==> config.mk <==
export PLATFORM = asap7
export DESIGN_NAME = video_pixel_pipe
export DESIGN_NICKNAME = d
export VERILOG_FILES = /design/src/rtl/video_pkg.sv /design/src/rtl/video_delay.sv /design/src/rtl/video_pixel_pipe.sv
export SDC_FILE = /design/constraint.sdc
export NUM_CORES = 1
export LEC_CHECK = 0
export BUFFER_PORTS_ARGS = -buffer_cell BUFx3_ASAP7_75t_R
export CAP_MARGIN = 20
export CORE_UTILIZATION = 55
export CORNER = TC
export CTS_BUF_LIST = BUFx8_ASAP7_75t_R
export CTS_CLUSTER_SIZE = 24
export DETAILED_ROUTE_END_ITERATION = 10
export GPL_ROUTABILITY_DRIVEN = 0
export PLACE_DENSITY_LB_ADDON = 0.12
export SYNTH_ARGS = -nofsm -noshare
export SYNTH_HDL_FRONTEND = slang
export SYNTH_HIERARCHICAL = 1
export SYNTH_MINIMUM_KEEP_SIZE = 0
export SYNTH_SLANG_ARGS = --single-unit
==> constraint.sdc <==
# times in ps, capacitances in fF
create_clock -name clk -period 300 [get_ports clk]
set_input_delay 15 -clock clk [delete_from_list [all_inputs] [get_ports clk]]
set_output_delay 15 -clock clk [all_outputs]
set_load 0.5 [all_outputs]
==> src/rtl/video_pkg.sv <==
// Shared widths, palette field positions and pixel-phase encoding for the
// video pixel pipeline.
package video_pkg;

  localparam int PIX_W      = 4;
  localparam int BYTE_W     = 8;
  localparam int PIPE_DEPTH = 2;

  // Palette entry layout: {blue[7:6], green[5:3], red[2:0]}
  localparam int R_LSB = 0;
  localparam int R_MSB = 2;
  localparam int G_LSB = 3;
  localparam int G_MSB = 5;
  localparam int B_LSB = 6;
  localparam int B_MSB = 7;

  typedef enum logic {
    PH_LOAD = 1'b0,
    PH_LOW  = 1'b1
  } phase_e;

endpackage

==> src/rtl/video_delay.sv <==
// pix_ce-enabled shift register, reset to zero, used to align raster timing
// with the palette read latency.
module video_delay
  import video_pkg::*;
#(
  parameter int W     = 1,
  parameter int DEPTH = PIPE_DEPTH
) (
  input  logic         clk,
  input  logic         reset,
  input  logic         ce,
  input  logic [W-1:0] d,
  output logic [W-1:0] q
);

  logic [W-1:0] stage_q [DEPTH];

  always_ff @(posedge clk) begin
    if (reset) begin
      for (int i = 0; i < DEPTH; i++) stage_q[i] <= '0;
    end else if (ce) begin
      stage_q[0] <= d;
      for (int i = 1; i < DEPTH; i++) stage_q[i] <= stage_q[i-1];
    end
  end

  assign q = stage_q[DEPTH-1];

endmodule

==> src/rtl/video_pixel_pipe.sv <==
// Byte-fed 4bpp pixel pipeline: splits bytes into two palette lookups against
// an external registered palette RAM and drives aligned RGB and timing.
module video_pixel_pipe
  import video_pkg::*;
#(
  parameter logic [PIX_W-1:0] UNDERRUN_INDEX = 4'h0
) (
  input  logic              clk,
  input  logic              reset,
  input  logic              pix_ce,
  input  logic              blank_in,
  input  logic              hsync_in,
  input  logic              vsync_in,
  // byte_ready/byte_valid: a byte transfers on a clk edge where both are 1.
  // byte_ready never depends on byte_valid; byte_valid is ignored when
  // byte_ready=0, and ready with valid=0 is an underrun, not a stall.
  output logic              byte_ready,
  input  logic              byte_valid,
  input  logic [BYTE_W-1:0] byte_data,
  output logic [PIX_W-1:0]  pal_addr,
  output logic              pal_en,
  input  logic [BYTE_W-1:0] pal_data,
  output logic [2:0]        red,
  output logic [2:0]        green,
  output logic [1:0]        blue,
  output logic              de,
  output logic              hsync,
  output logic              vsync,
  output logic              underrun,
  output logic [7:0]        underrun_cnt,
  input  logic              underrun_clr,
  output logic              dbg_phase
);

  phase_e            phase_q, phase_d;
  logic [BYTE_W-1:0] shift_q, shift_d;
  logic              underrun_evt;

  assign byte_ready   = pix_ce & (phase_q == PH_LOAD) & ~blank_in;
  assign underrun_evt = byte_ready & ~byte_valid;
  assign pal_en       = pix_ce;
  assign pal_addr     = (phase_q == PH_LOW) ? shift_q[BYTE_W-1:PIX_W] : shift_q[PIX_W-1:0];
  assign dbg_phase    = phase_q;

  always_comb begin
    phase_d = phase_q;
    shift_d = shift_q;
    if (pix_ce) begin
      // Blanking wins over a pending low nibble so each line starts fresh.
      if (blank_in) begin
        phase_d = PH_LOAD;
        shift_d = '0;
      end else if (phase_q == PH_LOAD) begin
        shift_d = byte_valid ? byte_data : {UNDERRUN_INDEX, UNDERRUN_INDEX};
        phase_d = PH_LOW;
      end else begin
        phase_d = PH_LOAD;
      end
    end
  end

  always_ff @(posedge clk) begin
    if (reset) begin
      phase_q <= PH_LOAD;
      shift_q <= '0;
    end else begin
      phase_q <= phase_d;
      shift_q <= shift_d;
    end
  end

  // Timing is delayed to line up with pal_data, then registered with colour.
  logic [2:0] tim_dly;
  logic       dly_blank;

  video_delay #(.W(3), .DEPTH(PIPE_DEPTH)) u_timing_dly (
    .clk   (clk),
    .reset (reset),
    .ce    (pix_ce),
    .d     ({blank_in, hsync_in, vsync_in}),
    .q     (tim_dly)
  );

  assign dly_blank = tim_dly[2];

  logic [2:0] red_q, red_d, green_q, green_d;
  logic [1:0] blue_q, blue_d;
  logic       de_q, de_d, hsync_q, hsync_d, vsync_q, vsync_d;

  always_comb begin
    red_d   = red_q;
    green_d = green_q;
    blue_d  = blue_q;
    de_d    = de_q;
    hsync_d = hsync_q;
    vsync_d = vsync_q;
    if (pix_ce) begin
      red_d   = dly_blank ? 3'd0 : pal_data[R_MSB:R_LSB];
      green_d = dly_blank ? 3'd0 : pal_data[G_MSB:G_LSB];
      blue_d  = dly_blank ? 2'd0 : pal_data[B_MSB:B_LSB];
      de_d    = ~dly_blank;
      hsync_d = tim_dly[1];
      vsync_d = tim_dly[0];
    end
  end

  always_ff @(posedge clk) begin
    if (reset) begin
      red_q   <= '0;
      green_q <= '0;
      blue_q  <= '0;
      de_q    <= 1'b0;
      hsync_q <= 1'b0;
      vsync_q <= 1'b0;
    end else begin
      red_q   <= red_d;
      green_q <= green_d;
      blue_q  <= blue_d;
      de_q    <= de_d;
      hsync_q <= hsync_d;
      vsync_q <= vsync_d;
    end
  end

  assign red   = red_q;
  assign green = green_q;
  assign blue  = blue_q;
  assign de    = de_q;
  assign hsync = hsync_q;
  assign vsync = vsync_q;

  logic       underrun_q, underrun_d;
  logic [7:0] cnt_q, cnt_d;

  // A clear coinciding with an event leaves exactly that one event counted.
  always_comb begin
    underrun_d = underrun_q;
    cnt_d      = cnt_q;
    if (underrun_clr) begin
      underrun_d = underrun_evt;
      cnt_d      = underrun_evt ? 8'd1 : 8'd0;
    end else if (underrun_evt) begin
      underrun_d = 1'b1;
      if (cnt_q != 8'hFF) cnt_d = cnt_q + 8'd1;
    end
  end

  always_ff @(posedge clk) begin
    if (reset) begin
      underrun_q <= 1'b0;
      cnt_q      <= '0;
    end else begin
      underrun_q <= underrun_d;
      cnt_q      <= cnt_d;
    end
  end

  assign underrun     = underrun_q;
  assign underrun_cnt = cnt_q;

endmodule

==> results of run 1 <==
## layout by cell type (no fill, tap or decap)
cell,synthesis,final
AND2x2,18,18
AND3x1,12,12
AND4x1,2,2
AND5x1,1,1
AO21x1,3,3
AO22x1,7,7
AO31x2,2,2
AOI211x1,1,1
AOI21x1,4,4
BUFx2,9,3
BUFx3,0,50
BUFx8,0,6
DFFHQNx1,35,35
INVx1,32,32
INVx2,0,1
INVx3,0,1
NAND2x1,6,6
NOR2x1,18,18
OA211x2,7,7
OA21x2,17,17
OAI21x1,2,2
OR2x2,1,1
OR3x1,7,7
OR4x1,4,4
## state kept, by name (all words and copies together) (netlist names)
register / flops
shift_q: 8
vsync: 1
red: 3
underrun_cnt: 8
de: 1
underrun: 1
hsync: 1
blue: 2
green: 3
u_timing_dly/stage_q: 6
dbg_phase: 1
## path summary, 6_finish.rpt
path                                       from              end  slack (ps)  cells past startpoint
worst max register to register  underrun_cnt[0]  underrun_cnt[7]          47                      5
worst min register to register  underrun_cnt[3]  underrun_cnt[3]          71                      2
worst max-delay path            underrun_cnt[0]  underrun_cnt[7]          47                      5
worst min-delay path               underrun_clr  underrun_cnt[7]         0.7                      3
## synthesized netlist by cell type, drive strengths merged
library cell	n	area, um2
NAND2	6	0.525
OAI21	2	0.233
AO21	3	0.262
OA21	17	1.74
AO31	2	0.467
AND2	18	1.57
AND3	12	1.05
AOI211	1	0.175
OR3	7	0.612
INV	32	1.40
AND4	2	0.204
AND5	1	0.117
OR2	1	0.0875
OR4	4	0.408
AO22	7	0.919
BUF	12	1.04
OA211	7	0.816
AOI21	4	0.467
NOR2	18	1.57
DFFHQN	35	10.2
## worst max-delay path, stage by stage (launching register included)
cell and delay [ps]:
DFFHQNx1 69, OR4x1 58, OR3x1 42, OR3x1 36, AOI211x1 16, BUFx2 20
## where the power goes
part / switching [uW] / internal (uW)
logic: 17.9 / 23.3
registers: 3.28 / 145
clock network: 48.8 / 69.9
## layer usage
| layer | up-vias | GRT usage | share of wire |
|---|---|---|---|
| M4 | 31 | 0.0335 | 0.075 |
| M6 | 0 | 0 | 0 |
| M2 | 889 | 0.155 | 0.38 |
| M5 | 0 | 0.0293 | 0.050 |
| M1 | 718 | - | - |
| M3 | 90 | 0.154 | 0.49 |
| M7 | - | 0 | 0 |
## metrics by stage
stage	setup slack, ps	std cells
after CTS	47.7	288
final	46.9	288
after global placement	64.2	277
after global routing	39.7	288
after floorplan	68.9	191
after detailed placement	59.4	277
## cell type report
class,count,area [um2],share of cell area
Clock buffer,6,1.05,0.0350
Tap cell,48,1.40,0.0466
Multi-Input combinational cell,112,11.2,0.374
Clock inverter,2,0.131,0.00437
Inverter,32,1.40,0.0466
Timing Repair Buffer,53,4.59,0.153
Sequential cell,35,10.2,0.340
## kinds of logic after synthesis
logic type,after synthesis,synth area share
buffers and inverters,44,0.102
AO/OA/AOI/OAI,43,0.213
flip-flops,35,0.428
AND/OR/NAND/NOR,69,0.258
## what timing repair did
item                                    4_1_cts  5_1_grt
setup buffers                                 0        0
endpoints found under the hold margin         1        0
hold buffers                                  3        0
endpoints found under the setup margin        0        0
==> impl_metrics.toml, run 1 <==
[route]
routed_wl_um = 440
remaining_drc_errors = 0
wl_per_cell_um = 1.53
ant_nets = 0
drt-initial-drc-count = 33
via_count = 1728
wl_m4_um = 33
m2_length_um = 166
drt_pass1_iterations = 3
m3WireLength_um = 217
vias_per_cell = 6.00

[power_and_ir_drop]
total_power_uw = 308
peakVddDrop_v = 0.00335
cellPowerDensity_mw_per_mm2 = 10300
leakage_uw = 0.0280

[timing]
setup_viol_count_final = 0
rsz0062_at_grt = "false"
timing.fmax_ghz = 3.95
final_max_slew_viol_count = 0
period_minus_slack_ps = 253
period_share = 0.844
hold_viol = 0
hold_ws_ps = 0.659
fin_skew_ps = 1.83
tns_ps = 0
relSlewSlack = 0.565
worst_pin_slew_ps = 139

[clock_tree]
clock_path_buffers = 2
numCtsBuffers = 5
clkSinkCount = 35
htree_levels = 2
cts_tree = "built"
cts_resized = 0
clk_root_buffer_cell = "BUFx8"
clkTransAtPathRegs_ps = 15
insertion_delay_ps = 47

[floorplanning]
die_x_um = 8.59
fp.dieArea_um2 = 73.7
ios = 51
core_um2 = 42.3
core.rowCount = 24
initial_core_util = 0.564
dieHeight_um = 8.59

[worst_hold_path]
min-delay-path-class = "primary input to flip-flop"

[setup_path]
arrival_ps = 289
critPathKind = "flip-flop to flip-flop"
crit_path_start_kind = "flip-flop"
worst-path-max-fanout = 6
required_ps = 336
endpoint_kind = "flip-flop"

[place]
post-dp-hpwl_um = 344
portBuffers = 50
dpl_cell_area_um2 = 28.6

[yosys]
synth_area_per_cell_um2 = 0.125
yosys_warnings = 33
syn-num-nets = 215
synthesis.area_um2 = 23.9
syn_inst = 191
synth_cell_types = 22
ys_seq_elements = 35
synth.yosys.seq_area_share = 0.428

[global_routing]
grt_max_degree = 23
track_usage = 0.0766
grt_pass1_vias = 1762
overflow = 0
grt_first_pass_wirelength_um = 746

[final_layout]
antenna_cells = 0
areaGrowthSynthToFinish_pct = 25.7
fill_cells = 227
final_util = 0.709
drive_gt1_frac = 0.442
final_area_um2 = 30.0
nets = 263

[job]
cap_viol_max_count = 0

[outcome]
outcome = "finished, final reports clean"
Power figures use the tool's default switching activity.
==> inputs of run 2 (changes only) <==
- CORE_UTILIZATION: 55 -> 49
- clock period: 300 -> 205 ps (I/O delays scaled with it)
==> run 2 against run 1 <==
- the run now ends with setup timing unresolved
- design area grew 12%
- fmax grew 21%
- setup slack lost 50 ps
- sequential share of layout area shrank 3.8 points
- critical endpoint is now underrun_cnt[6]
==> impl_metrics.toml, run 2 (same netlist as run 1, synthesis figures left out) <==
[timing]
fin_skew_ps = 1.78
relSlewSlack = 0.779
worst_pin_slew_ps = 70.9
hold_viol = 0
tns_ps = -15.7
hold_ws_ps = 3.50
final_max_slew_viol_count = 0
timing.fmax_ghz = 4.80
final.setup.worst_slack_ps = -3.34
rsz0062_at_grt = "true"
period_share = 1.02
period_minus_slack_ps = 208
setup_viol_count_final = 7

[worst_hold_path]
whs_path_depth = 3
min-delay-path-class = "primary input to flip-flop"
min_from = "hsync_in"

[final_layout]
fill_cells = 269
areaGrowthSynthToFinish_pct = 41.4
antenna_cells = 0
nets = 302
final_common_cell = "BUFx3"
drive_gt1_frac = 0.529
layout_common_cells = "BUFx3, DFFHQNx1, INVx1, BUFx2, OA21x2"

[route]
ant_nets = 0
vias_per_cell = 5.57
drt-initial-drc-count = 24
wl_per_cell_um = 1.41
drt_pass1_iterations = 3
remaining_drc_errors = 0
routed_wl_um = 462
via_count = 1827

[global_routing]
grt_max_degree = 23
grt_pass1_vias = 1862
grt_first_pass_wirelength_um = 766
overflow = 0
track_usage = 0.0753

[clock_tree]
clock_path_buffers = 2
insertion_delay_ps = 47
numCtsBuffers = 5
clk_root_buffer_cell = "BUFx8"
clkTransAtPathRegs_ps = 14
clkSinkCount = 35
cts_tree = "built"
htree_levels = 2

[power_and_ir_drop]
cellPowerDensity_mw_per_mm2 = 13200
leakage_uw = 0.0336
peakVddDrop_v = 0.00346

[job]
cap_viol_max_count = 0

[setup_path]
slowest_stage = "DFFHQNx1"
rr_startpoint = "underrun_cnt[0]"
arrival_ps = 250
slowest_delay_ps = 55
worst_path_most_repeated_cell = "OR3x1"
startpoint = "underrun_cnt[0]"
worst-path-max-fanout = 3
reg2reg_depth = 4
path_cells = "OR4x1 -> OR3x1 -> OR3x1 -> OA211x2"
cp_top_family = "simple AND/OR/NAND/NOR gates"
crit_path_start_kind = "flip-flop"
critPathBufInv = 0
required_ps = 247
cp.depth = 4
endpoint_kind = "flip-flop"
critPathKind = "flip-flop to flip-flop"

[floorplanning]
die_x_um = 8.98
ios = 51
fp.dieArea_um2 = 80.6
core_um2 = 46.7
core.rowCount = 25
dieHeight_um = 8.98
initial_core_util = 0.512

[place]
post-dp-hpwl_um = 326
portBuffers = 50
pre_cts_ws_ps = -10.4

[outcome]
violations = "setup timing"
outcome = "finished, violations left"
==> run 2: power breakdown <==
part           switching [uW]  total, uW  internal, uW
clock                    68.9        155          85.8
combinational            30.1       75.1          45.0
sequential               4.25        216           212
==> run 2: worst register-to-register path: stages, from the launching register on <==
cell and delay, ps:
DFFHQNx1 55, OR4x1 46, OR3x1 36, OR3x1 34, OA211x2 33
==> run 2: worst paths after layout <==
path	slack (ps)	end
setup / recovery	-3	underrun_cnt[6]
hold reg to reg	73	underrun_cnt[7]
hold / removal	3	u_timing_dly/stage_q[0][1]
setup reg to reg	-3	underrun_cnt[6]
==> run 2: metal layers <==
| metal | vias up | routed length (um) | global-route usage |
|---|---|---|---|
| M1 | 797 | - | - |
| M2 | 904 | 189 | 0.157 |
| M3 | 94 | 203 | 0.143 |
| M4 | 32 | 46 | 0.0399 |
| M5 | 0 | 23 | 0.0280 |
| M6 | 0 | 0 | 0 |
| M7 | - | 0 | 0 |
==> run 2: final cells by class <==
class	instances	area [um2]	area share
sequential	35	10.2	0.302
clock buffer	5	0.875	0.0259
clock inverter	2	0.117	0.00346
inverter	32	1.41	0.0419
timing repair buffer	91	7.79	0.231
tap	50	1.46	0.0432
multi-input combinational	113	11.9	0.352
==> run 2: timing repair <==
action                                  CTS  global route
gates resized for setup                   6             4
gates cloned                              0             1
setup buffers                             2             5
hold endpoints to repair                 16             1
hold buffers                             19             1
endpoints found under the setup margin   11            16
pin swaps                                12             4
==> run 2: through the flow <==
stage	total power, uW	area, um2	instances	util
6_report	446	33.8	328	0.723
5_1_grt	458	33.8	328	0.723
4_1_cts	444	32.9	321	0.705
3_5_place_dp	286	29.9	293	0.642
3_3_place_gp	286	29.9	293	0.642
2_1_floorplan	262	23.9	191	-
==> inputs of run 3 (changes only) <==
- CORE_ASPECT_RATIO: not set -> 1.5
==> run 3 against run 2 <==
- the flow still finishes with violations (setup timing)
- clock skew rose by 0.091 ps
- clock power increased by 23%
- non-clock buffer count up 1
- design area up 1.9%
- largest cell class unchanged
- sequential power barely moved
- sequential share of layout area shrank 0.55 points
- worst hold slack lost 2.6 ps
- cell count up 4.3%
==> impl_metrics.toml, run 3 (same netlist as run 1, synthesis figures left out) <==
[timing]
setup_viol_count_final = 7
worst_pin_slew_ps = 75.7
rsz0062_at_grt = "true"
hold_ws_ps = 0.874
final_max_slew_viol_count = 0
timing.fmax_ghz = 4.76
hold_viol = 0
fin_skew_ps = 1.87
final.setup.worst_slack_ps = -5.11
period_minus_slack_ps = 210
relSlewSlack = 0.764
period_share = 1.02

[setup_path]
slowest_stage = "DFFHQNx1"
worst_path_most_repeated_cell = "OR3x1"
critPathKind = "flip-flop to flip-flop"
endpoint_kind = "flip-flop"
arrival_ps = 253
path_cells = "OR4x1 -> OR3x1 -> OR3x1 -> OA211x2"
required_ps = 248
worst-path-max-fanout = 3
crit_path_start_kind = "flip-flop"
slowest_delay_ps = 55

[floorplanning]
initial_core_util = 0.503
die_x_um = 7.70
dieHeight_um = 10.5
core.rowCount = 31
fp.dieArea_um2 = 81.2
ios = 51
core_um2 = 47.5

[route]
remaining_drc_errors = 0
routed_wl_um = 468
wl_per_cell_um = 1.37
via_count = 1923
vias_per_cell = 5.62
ant_nets = 0
drt_pass1_iterations = 2
drt-initial-drc-count = 6

[clock_tree]
htree_levels = 2
clkSinkCount = 35
clk_root_buffer_cell = "BUFx8"
clkTransAtPathRegs_ps = 15
insertion_delay_ps = 47
clock_path_buffers = 2
numCtsBuffers = 5
cts_tree = "built"

[outcome]
outcome = "finished, violations left"
violations = "setup timing"

[global_routing]
grt_pass1_vias = 1854
grt_max_degree = 15
track_usage = 0.0752
overflow = 0
grt_first_pass_wirelength_um = 799

[power_and_ir_drop]
total_power_uw = 484
peakVddDrop_v = 0.00737
seqPwrFrac = 0.447
power_frac_clock = 0.395
cellPowerDensity_mw_per_mm2 = 14100
comb_power_share = 0.158
intPower_uw = 376
switchingPower_uw = 108
swShare = 0.223
leakage_uw = 0.0342

[final_layout]
drive_gt1_frac = 0.532
final_common_cell = "BUFx3"
multiInputGateArea_um2 = 11.7
layout_common_cells = "BUFx3, DFFHQNx1, INVx1, OA21x2, BUFx2"
regArea_um2 = 10.2
antenna_cells = 0
nets = 303
layout.cells.non_filler = 342
final_util = 0.724
areaGrowthSynthToFinish_pct = 44.0
fill_cells = 260
final_area_um2 = 34.4

[place]
portBuffers = 50
dpl_cell_area_um2 = 30.6
dp.cells = 308
post-dp-hpwl_um = 329

[worst_hold_path]
min-delay-path-class = "primary input to flip-flop"

[job]
cap_viol_max_count = 0
run 3: changes by cell type in the layout (fill, tap and decap cells not counted), sizes merged:
cell  before  now
INV       34   33
BUF       96   99
run 3: critical path, delay by kind of cell, from the launching register on:
| family | cells | cell delay [ps] |
|---|---|---|
| compound gates | 1 | 32 |
| simple gates | 3 | 118 |
| flops | 1 | 55 |
run 3: power groups by stage:
stage,clock network [uW],registers [uW],logic [uW]
2_1_floorplan,0,222,40.0
3_3_place_gp,0,222,64.9
3_5_place_dp,0,222,65.0
4_1_cts,194,216,75.3
5_1_grt,199,216,80.3
6_report,191,216,76.2
run 3: per-layer routing:
metal | GRT usage | routed length [um] | vias up
M1 | - | - | 800
M2 | 0.153 | 173 | 997
M3 | 0.151 | 232 | 101
M4 | 0.0318 | 43 | 25
M5 | 0.0306 | 19 | 0
M6 | 0 | 0 | 0
M7 | 0 | 0 | -
run 3: layout make-up:
cell class	count	area share
repair buffers	92	0.230
well taps	62	0.0526
clock inverters	1	0.00254
inverters	32	0.0416
multi-input cells	113	0.341
clock buffers	7	0.0356
flip-flops and latches	35	0.297
run 3: worst paths after layout:
kind | end | slack [ps] | depth (start not counted) | from
setup / recovery | underrun_cnt[6] | -5 | 4 | underrun_cnt[1]
hold reg to reg | blue[0] | 74 | 2 | blue[0]
setup reg to reg | underrun_cnt[6] | -5 | 4 | underrun_cnt[1]
hold / removal | green[0] | 0.9 | 3 | pal_data[3]
run 3: metrics by stage:
step	setup slack [ps]	TNS, ps
floorplan	-26.1	-70.0
global placement	-6.39	-44.9
finish	-5.11	-21.5
CTS	-4.96	-11.7
detailed placement	-6.81	-52.9
global route	-8.83	-57.0
run 3: what timing repair did:
action | in CTS | in global routing
setup buffers | 7 | 0
cloned | 0 | 1
hold buffers | 18 | 0
endpoints found under the setup margin | 14 | 19
resized for setup | 7 | 2
pin swaps | 5 | 7
endpoints found under the hold margin | 16 | 0
